<file path="src/rtl/ift_pkg.sv">
// rtl/ift_pkg.sv - shared encodings for the IFT sequencer and processing-element array.
package ift_pkg;

   localparam logic [1:0] STOP_ST = 2'b00;
   localparam logic [1:0] COST_ST = 2'b01;
   localparam logic [1:0] ROOT_ST = 2'b10;
   localparam logic [1:0] SAVE_ST = 2'b11;

   localparam logic C8L16 = 1'b0;
   localparam logic C16L8 = 1'b1;

   localparam int CHAIN_LEN_DEF = 38;
   localparam int SAVE_LEN_DEF  = 28;

   typedef enum logic [2:0] {
      SEQ_IDLE,
      SEQ_LOAD,
      SEQ_INIT,
      SEQ_COST,
      SEQ_ROOT,
      SEQ_SAVE,
      SEQ_CHECK,
      SEQ_UNLOAD
   } seq_state_t;

endpackage

</file>
<file path="src/rtl/ift_phase_cnt.sv">
// rtl/ift_phase_cnt.sv - loadable 6-bit down-counter; o_tc flags the last cycle of a phase.
module ift_phase_cnt (
   input  logic       i_clk,
   input  logic       i_rst_n,
   input  logic       i_load,
   input  logic [5:0] i_value,
   output logic       o_tc
);

   logic [5:0] r_cnt;

   always_ff @(posedge i_clk or negedge i_rst_n) begin
      if (!i_rst_n) begin
         r_cnt <= '0;
      end else if (i_load) begin
         r_cnt <= i_value;
      end else if (r_cnt != 6'd0) begin
         r_cnt <= r_cnt - 6'd1;
      end
   end

   assign o_tc = (r_cnt == 6'd0);

endmodule

</file>
<file path="src/rtl/ift_seq.sv">
// rtl/ift_seq.sv - IFT array sequencer: load, propagation sweeps to convergence, unload.
// Optional sweep limit enabled by defining IFT_SEQ_TIMEOUT_EN.
module ift_seq
   import ift_pkg::*;
#(
   parameter int CHAIN_LEN  = CHAIN_LEN_DEF,
   parameter int SAVE_LEN   = SAVE_LEN_DEF,
   parameter int MAX_SWEEPS = 64
) (
   input  logic       clock,
   input  logic       reset_n,
   input  logic       start,
   input  logic [1:0] cfg_pathfunction,
   input  logic       cfg_neighborhood,
   input  logic       cfg_data_type,
   input  logic       any_changed,
   output logic       run,
   output logic       carry_in,
   output logic       direction,
   output logic       mem_send,
   output logic       mem_receive,
   output logic [1:0] state,
   output logic [1:0] pathfunction,
   output logic       neighborhood,
   output logic       data_type,
   output logic       sweep_clr,
   output logic       busy,
   output logic       done,
   output logic       timeout,
   output logic [7:0] sweeps
);

`ifdef IFT_SEQ_TIMEOUT_EN
   localparam logic TMO_EN = 1'b1;
`else
   localparam logic TMO_EN = 1'b0;
`endif

   seq_state_t r_state;
   seq_state_t w_state_nxt;
   logic       w_tc;
   logic       w_cnt_load;
   logic [5:0] w_cnt_value;
   logic [2:0] r_nb;
   logic       w_nb_last;
   logic       w_accept;
   logic       w_check;
   logic       w_tmo_hit;
   logic       w_run;
   logic [1:0] w_phase;
   logic       w_carry;
   logic       w_recv;
   logic       w_send;
   logic       w_clr;
   logic       w_busy;
   logic       w_done;

   assign w_accept  = (r_state == SEQ_IDLE) && start;
   assign w_check   = (r_state == SEQ_CHECK);
   assign w_nb_last = (r_nb == (neighborhood ? 3'd7 : 3'd3));
   assign w_tmo_hit = TMO_EN && any_changed &&
                      (({1'b0, sweeps} + 9'd1) == 9'(MAX_SWEEPS));

   always_ff @(posedge clock or negedge reset_n) begin
      if (!reset_n) begin
         r_state <= SEQ_IDLE;
      end else begin
         r_state <= w_state_nxt;
      end
   end

   always_comb begin
      w_state_nxt = r_state;
      case (r_state)
         SEQ_IDLE:   if (start) w_state_nxt = SEQ_LOAD;
         SEQ_LOAD:   if (w_tc) w_state_nxt = SEQ_INIT;
         SEQ_INIT:   w_state_nxt = SEQ_COST;
         SEQ_COST:   if (w_tc) w_state_nxt = SEQ_ROOT;
         SEQ_ROOT:   if (w_tc) w_state_nxt = SEQ_SAVE;
         SEQ_SAVE:   if (w_tc) w_state_nxt = w_nb_last ? SEQ_CHECK : SEQ_COST;
         SEQ_CHECK:  w_state_nxt = (any_changed && !w_tmo_hit) ? SEQ_INIT : SEQ_UNLOAD;
         SEQ_UNLOAD: if (w_tc) w_state_nxt = SEQ_IDLE;
         default:    w_state_nxt = SEQ_IDLE;
      endcase
   end

   // Outputs are decoded from the next state and registered, so they line up with r_state.
   always_comb begin
      w_run   = 1'b0;
      w_phase = STOP_ST;
      w_carry = 1'b0;
      w_recv  = 1'b0;
      w_send  = 1'b0;
      w_clr   = 1'b0;
      w_busy  = 1'b1;
      w_done  = 1'b0;
      case (w_state_nxt)
         SEQ_IDLE: begin
            w_busy = 1'b0;
            w_done = (r_state == SEQ_UNLOAD);
         end
         SEQ_LOAD: w_recv = 1'b1;
         SEQ_INIT: begin
            w_run = 1'b1;
            w_clr = 1'b1;
         end
         SEQ_COST: begin
            w_run   = 1'b1;
            w_phase = COST_ST;
            w_carry = (r_state != SEQ_COST);
         end
         SEQ_ROOT: begin
            w_run   = 1'b1;
            w_phase = ROOT_ST;
            w_carry = (r_state != SEQ_ROOT);
         end
         SEQ_SAVE: begin
            w_run   = 1'b1;
            w_phase = SAVE_ST;
         end
         SEQ_UNLOAD: w_send = 1'b1;
         default: ;
      endcase
   end

   // Every phase transition reloads the counter with (length - 1) of the phase being entered.
   assign w_cnt_load = (w_state_nxt != r_state);

   always_comb begin
      w_cnt_value = 6'd0;
      case (w_state_nxt)
         SEQ_LOAD, SEQ_UNLOAD: w_cnt_value = 6'(CHAIN_LEN - 1);
         SEQ_COST: w_cnt_value = (data_type == C16L8) ? 6'd15 : 6'd7;
         SEQ_ROOT: w_cnt_value = (data_type == C16L8) ? 6'd7 : 6'd15;
         SEQ_SAVE: w_cnt_value = 6'(SAVE_LEN - 1);
         default: ;
      endcase
   end

   ift_phase_cnt u_phase_cnt (
      .i_clk   (clock),
      .i_rst_n (reset_n),
      .i_load  (w_cnt_load),
      .i_value (w_cnt_value),
      .o_tc    (w_tc)
   );

   always_ff @(posedge clock or negedge reset_n) begin
      if (!reset_n) begin
         r_nb <= 3'd0;
      end else if (r_state == SEQ_INIT) begin
         r_nb <= 3'd0;
      end else if (r_state == SEQ_SAVE && w_tc) begin
         r_nb <= r_nb + 3'd1;
      end
   end

   always_ff @(posedge clock or negedge reset_n) begin
      if (!reset_n) begin
         run          <= 1'b0;
         state        <= STOP_ST;
         carry_in     <= 1'b0;
         mem_receive  <= 1'b0;
         mem_send     <= 1'b0;
         sweep_clr    <= 1'b0;
         busy         <= 1'b0;
         done         <= 1'b0;
         direction    <= 1'b0;
         sweeps       <= 8'd0;
         timeout      <= 1'b0;
         pathfunction <= 2'b00;
         neighborhood <= 1'b0;
         data_type    <= 1'b0;
      end else begin
         run         <= w_run;
         state       <= w_phase;
         carry_in    <= w_carry;
         mem_receive <= w_recv;
         mem_send    <= w_send;
         sweep_clr   <= w_clr;
         busy        <= w_busy;
         done        <= w_done;
         if (w_accept) begin
            pathfunction <= cfg_pathfunction;
            neighborhood <= cfg_neighborhood;
            data_type    <= cfg_data_type;
            direction    <= 1'b0;
            sweeps       <= 8'd0;
            timeout      <= 1'b0;
         end else if (w_check) begin
            if (sweeps != 8'hFF) sweeps <= sweeps + 8'd1;
            if (any_changed && !w_tmo_hit) direction <= ~direction;
            if (w_tmo_hit) timeout <= 1'b1;
         end
      end
   end

endmodule

</file>
<file path="config.mk">
export PLATFORM = asap7
export DESIGN_NAME = ift_seq
export DESIGN_NICKNAME = d
export VERILOG_FILES = /design/src/rtl/ift_pkg.sv /design/src/rtl/ift_phase_cnt.sv /design/src/rtl/ift_seq.sv
export SDC_FILE = /design/constraint.sdc
export NUM_CORES = 1
export LEC_CHECK = 0
export BUFFER_PORTS_ARGS = -buffer_cell BUFx2_ASAP7_75t_R
export CAP_MARGIN = 20
export CELL_PAD_IN_SITES_DETAIL_PLACEMENT = 0
export CELL_PAD_IN_SITES_GLOBAL_PLACEMENT = 1
export CORE_MARGIN = 1.5
export CORE_UTILIZATION = 50
export CORNER = TC
export CTS_CLUSTER_DIAMETER = 5
export DETAILED_ROUTE_END_ITERATION = 8
export GPL_ROUTABILITY_DRIVEN = 0
export PLACE_DENSITY_LB_ADDON = 0.08
export SLEW_MARGIN = 20
export SYNTH_ARGS = -nofsm -noshare
export SYNTH_HDL_FRONTEND = slang
export SYNTH_SLANG_ARGS = --single-unit
export TNS_END_PERCENT = 10
</file>
<file path="constraint.sdc">
# times in ps, capacitances in fF
create_clock -name clock -period 510 [get_ports clock]
set_input_delay 25.5 -clock clock [delete_from_list [all_inputs] [get_ports clock]]
set_output_delay 25.5 -clock clock [all_outputs]
set_load 2 [all_outputs]
</file>
; Word level (Yosys, flattened, before mapping)
; Cells that the tools add are included.
[totals]
regBits = 35
in_bits = 8
output_inout_bits = 23
[classes]
addsub = 3
eq_ne = 18
mux = 32
bitwise_logic = 1
n_reduce_logical = 15
[op_table]
columns = op, count
row1 = 2-to-1 mux 3 bit, 11
row2 = 2-to-1 mux 8 bit, 3
row3 = one-hot mux 3 bit (8 select lines), 1
row4 = one-hot mux 6 bit (4 select lines), 1
row5 = equality test 3 bit (second input constant), 7
row6 = equality test 3 x 2 -> 1 bit (second input constant), 4
row7 = 2-to-1 mux 6 bit, 2
row8 = 2-to-1 mux 1 bit, 10
row9 = nonzero test 2 bit, 5
row10 = adder 8 x 1 -> 8 bit (second input constant), 1
row11 = 2-to-1 mux 4 bit, 2
row12 = != test 8 bit (second input constant), 1
row13 = equality test 3 x 1 -> 1 bit (second input constant), 2
row14 = zero test 3 bit, 2
row15 = zero test 6 bit, 1
row16 = one-hot mux 2 bit (3 select lines), 1
row17 = nonzero test 6 bit, 1
row18 = subtractor 6 x 1 -> 6 bit (second input constant), 1
row19 = AND reduction 2 bit, 2
row20 = OR reduction 4 bit, 1
row21 = adder 3 x 1 -> 3 bit (second input constant), 1
row22 = equality test 3 bit, 1
row23 = != test 3 x 2 -> 1 bit (second input constant), 1
row24 = != test 3 bit, 1
row25 = 5 further kinds, 6

; Depth between registers and ports, before layout
[depth]
depth_word = 9
ltp_mapped = 8
depth_no_buf = 7

; Modules after synthesis
; A second synthesis with hierarchy kept.
[hier_totals]
cells_unflattened = 191
area_unflattened_um2 = 27.848
[by_module_without_submodules]
columns = mod, instances, cells_each, area_each_um2, seq_area_each_um2
row1 = ift_seq, 1, 158, 22.657, 10.614
row2 = ift_phase_cnt, 1, 33, 5.190, 2.274

; Worst setup path after synthesis
; No wires, ideal clock.
[synth_path]
path_kind = reg-to-reg
from = register u_phase_cnt.r_cnt[4]
to = register done
setup_ps = 18.8
arrival_time_ps = 270.5
required_time_ps = 491.2
setup_slack_ps = 220.7
path_stages_with_launch = 8
path_buffers = 0
period_less_slack_ps = 289.3
path_cell_list = DFFASRHQNx1 > AND4x2 > AOI21x1 > OR4x2 > NAND2x2 > INVx4 > OR5x1 > INVx2
[synth_via]
elab_chain_cells = 5
word_cells_on_any_way = 9
cone_classes = 7 x mux / 2 x reduce/logical
[synth_rtl]
columns = element, line
row1 = "start, declared", ift_phase_cnt.sv:10  ; logic [5:0] r_cnt;
row2 = "start signal, assigned", ift_phase_cnt.sv:16  ; r_cnt <= i_value;
row3 = "start signal, assigned", ift_phase_cnt.sv:18  ; r_cnt <= r_cnt - 6'd1;
row4 = zero test 6 bit (*), ift_phase_cnt.sv:22  ; assign o_tc = (r_cnt == 6'd0);
row5 = 2-to-1 mux 3 bit (on tied branches), n/a
row6 = one-hot mux 3 bit (8 select lines) (*), ift_seq.sv:74  ; case (r_state)
row7 = via w_state_nxt[2], ift_seq.sv:40  ; seq_state_t w_state_nxt;
row8 = zero test 3 bit (*), ift_seq.sv:97  ; case (w_state_nxt)
row9 = 2-to-1 mux 1 bit (*), ift_seq.sv:97
row10 = via w_done, ift_seq.sv:56  ; logic w_done;
row11 = "end signal, assigned", ift_seq.sv:182  ; done <= w_done;
row12 = "end, declared", ift_seq.sv:28  ; output logic done,
; Mark *: on every way through the listed nets, which the timed path passes. The rest lies on a longest branch.
; A chain may end at the register's enable or synchronous reset.

; Worst setup path in the final report
[layout_path]
from = register r_state[0]
to = register u_phase_cnt.r_cnt[2]
[layout_via]
elab_chain_cells = 6
word_cells_on_any_way = 25
cone_classes = 13 x eq/ne / 9 x mux / 3 x reduce/logical
[layout_rtl]
columns = element, line
row1 = "start, declared", ift_seq.sv:39  ; seq_state_t r_state;
row2 = "start signal, assigned", ift_seq.sv:68  ; r_state <= w_state_nxt;
row3 = equality test 3 bit (tied with other cells), ift_seq.sv:74
row4 = one-hot mux 3 bit (8 select lines), ift_seq.sv:74
row5 = equality test 3 x 1 -> 1 bit / equality test 3 bit (equally long branches), ift_seq.sv:131  ; case (w_state_nxt)
row6 = OR reduction 2 bit, ift_seq.sv:131
row7 = one-hot mux 6 bit (4 select lines), ift_seq.sv:131
row8 = 2-to-1 mux 6 bit, ift_phase_cnt.sv:15  ; end else if (i_load) begin
; Several ways; a longest one is shown, not always the timed one.

==> qor.tcl <==
set qor(worstHoldPathType) {primary input to register}
set qor(n_fill_cell) 345
set qor(core_region_area_um2) 53.9
set qor(start_kind) {register}
set qor(synthArstFlopShare_pct) 100
set qor(grt_pass1_wl_um) 809
set qor(layout_min_cycle_time_ps) 339
set qor(die_span_x_um) 10.5
set qor(critPathMaxFanout) 14
set qor(area_of_combinational_cells_with_multiple_inputs_um2) 12.6
set qor(timing_hold_violations_final) 0
set qor(clk_path_buf_depth) 2
set qor(worstSetupEndpointType) {register}
set qor(instances_no_fill) 310
set qor(cts-buffers-inserted) 5
set qor(critical_path.max_stage_delay_ps) 107
set qor(worst-slew-pin-transition_ps) 149
set qor(die_area_um2) 109
set qor(dp.cells) 301
set qor(detail-route-antenna-nets) 0
set qor(timing.critical_path.mode_cell) {AND3x1}
set qor(dp_hpwl_um) 374
set qor(first_pass_iters) 3
set qor(finalNetCount) 263
set qor(drt-total-wl_um) 492
set qor(clkTransAtPathRegs_ps) 34
set qor(cap_viol_max_count) 0
set qor(numPortBuffers) 29
set qor(status) {finished clean}
set qor(cp.required_ps) 549
set qor(die_h_um) 10.5
set qor(synth_cells) 192
set qor(synth.area.top_cells) {DFFASRHQNx1, AND2x2, INVx1}
set qor(yosysWarningCount) 1
set qor(synth_top_area_cell) {DFFASRHQNx1}
set qor(share_of_yosys_cell_area_claimed_by_the_top_area_cell_type_pct) 46.3
set qor(synth.ff_latch_count) 34
set qor(avgSynthCellArea_um2) 0.145
set qor(initial_utilization_pct) 51.6
set qor(cts.root.buffer_cell) {BUFx2}
set qor(post_drt_via_cell_ratio) 6.00
set qor(clk-insertion-delay-late_ps) 52
set qor(static-leakage-power_nw) 27.2
set qor(syn_area_um2) 27.8
set qor(fmax_mhz) 2950
set qor(final_core_utilization_pct) 61.0
set qor(sequential_cell_area_um2) 12.9
set qor(globalRouteOverflowTotal) 0
set qor(fin_crit_sh_pct) 66.5
set qor(rsz_0062_raised_after_global_routing) {false}
set qor(synth_cell_type_count) 37
set qor(route.vias.total) 1860
set qor(row_count) 27
set qor(crit_path_cell_trace) {INVx1 -> AND3x1 -> XNOR2x2 -> AND3x1 -> OA21x2 -> AO32x1}
set qor(detail_route.iter0.violations) 20
set qor(clock-skew-final_ps) 5.88
set qor(synth-main-ff-cell) {DFFASRHQNx1}
set qor(layout_commonest_cell) {BUFx2}
set qor(tritoncts_num_sinks) 34
set qor(final_layout_size_suffix_gt1_share_pct) 34.4
set qor(setup_viol) 0
set qor(num_io_pins) 31
set qor(critical_path.slowest_cell) {DFFASRHQNx1}
set qor(synth.yosys.seq_area_share_pct) 46.3
set qor(power_per_cell_area_nw_per_um2) 2930
set qor(setup_crit_path_kind) {register to register}
set qor(num_antenna_cells) 0
set qor(worst_ir_drop_vdd_mv) 0.795
set qor(drt_drc_violations_left) 0
set qor(postCtsSetupBuffers) 0
set qor(grt_max_degree) 35
set qor(worst-endpoint-arrival_ps) 379
set qor(synthesis_to_layout_area_growth_pct) 18.2
set qor(grt_pass1_vias) 1702
set qor(avgRoutedWirePerCell_um) 1.59
set qor(groute.usage.overall_pct) 5.73
set qor(final_max_slew_viol_count) 0
set qor(cts_htree_levels) 2
set qor(layout_common_cells) {BUFx2, DFFASRHQNx1, TIEHIx1}
set qor(max-slew-margin-rel_pct) 53.5
set qor(setup-tns-final_ps) 0
set qor(cts_tree) {built}
worst paths after layout:
kind / start / end / slack [ps] / cells after the start
min in group asynchronous: reset_n / state[0]$_DFF_PN0_ / 10 / 2
hold reg to reg: pathfunction[0]$_DFFE_PN0P_ / pathfunction[0]$_DFFE_PN0P_ / 69 / 2
setup / recovery: r_state[0]$_DFF_PN0_ / u_phase_cnt.r_cnt[2]$_DFFE_PN0P_ / 171 / 6
setup reg to reg: r_state[0]$_DFF_PN0_ / u_phase_cnt.r_cnt[2]$_DFFE_PN0P_ / 171 / 6
max in group asynchronous: reset_n / sweeps[5]$_DFFE_PN0P_ / 466 / 2
hold / removal: cfg_pathfunction[0] / pathfunction[0]$_DFFE_PN0P_ / 3 / 3
final cells by class:
type | count | area share, %
clock buffer | 7 | 1.55
clock inverter | 1 | 0.222
inverter | 34 | 4.79
multi-input combinational | 115 | 38.2
sequential | 34 | 39.2
tap | 54 | 4.79
tie | 35 | 4.65
timing repair buffer | 30 | 6.65
logic make-up after synthesis:
kind of cell | share of synthesized area (%)
other | 0.314
buffers and inverters | 8.28
AO/OA/AOI/OAI | 13.2
AND/OR/NAND/NOR | 26.7
flip-flops | 46.3
XOR/XNOR | 5.24
critical path: cells and delay by family (launching register included):
family	cells	cell delay, ps
flip-flops	1	107
XOR/XNOR	1	33
AO/OA/AOI/OAI	2	51
buffers and inverters	1	54
AND/OR/NAND/NOR	2	79
cells in the mapped netlist, drive strengths merged, types with 4 or more instances:
cell type  number
OR4             7
OR2             6
XNOR2           6
BUF             7
AO21           11
AND4            6
NOR2            4
DFFASRHQN      34
OR3             8
NAND2          11
AND3           14
INV            34
AND2           16
repair_timing:
action,4_1_cts,5_1_grt
hold buffers,1,0
setup endpoints to repair,0,0
hold endpoints to repair,34,0
gates resized for setup,0,0
flip-flops by register name, indices dropped and copies added (netlist names), 2 cells and up:
name and flops:
r_state 3, state 2, pathfunction 2, u_phase_cnt.r_cnt 6
sweeps 8, r_nb 3
where the power goes:
| part | switching [mW] | leakage [nW] | internal [mW] | total (mW) |
|---|---|---|---|---|
| combinational | 0.00414 | 21.1 | 0.00107 | 0.00523 |
| clock | 0.0266 | 0.554 | 0.0146 | 0.0412 |
| sequential | 0.000127 | 5.49 | 0.0500 | 0.0501 |
| total | 0.0309 | 27.2 | 0.0656 | 0.0965 |
stage by stage:
stage	worst slack (ps)	total power, mW	cell area (um2)	hold slack [ps]
2_1_floorplan	221	0.0544	29.3	4.34
3_3_place_gp	178	0.0569	32.2	56.7
3_5_place_dp	172	0.0570	32.2	56.8
4_1_cts	172	0.0973	32.9	2.97
5_1_grt	157	0.0999	32.9	0.237
6_report	171	0.0965	32.9	3.10
routing by layer:
metal  global-route usage, %  routed length (um)  vias to the layer above
M1                         -                   -                      726
M2                      12.3                 181                     1024
M3                      11.2                 247                       88
M4                      2.45                  46                       22
M5                      2.08                  17                        0
M6                         0                   0                        0
M7                         0                   0                        -
(Power assumes the default switching activity.)
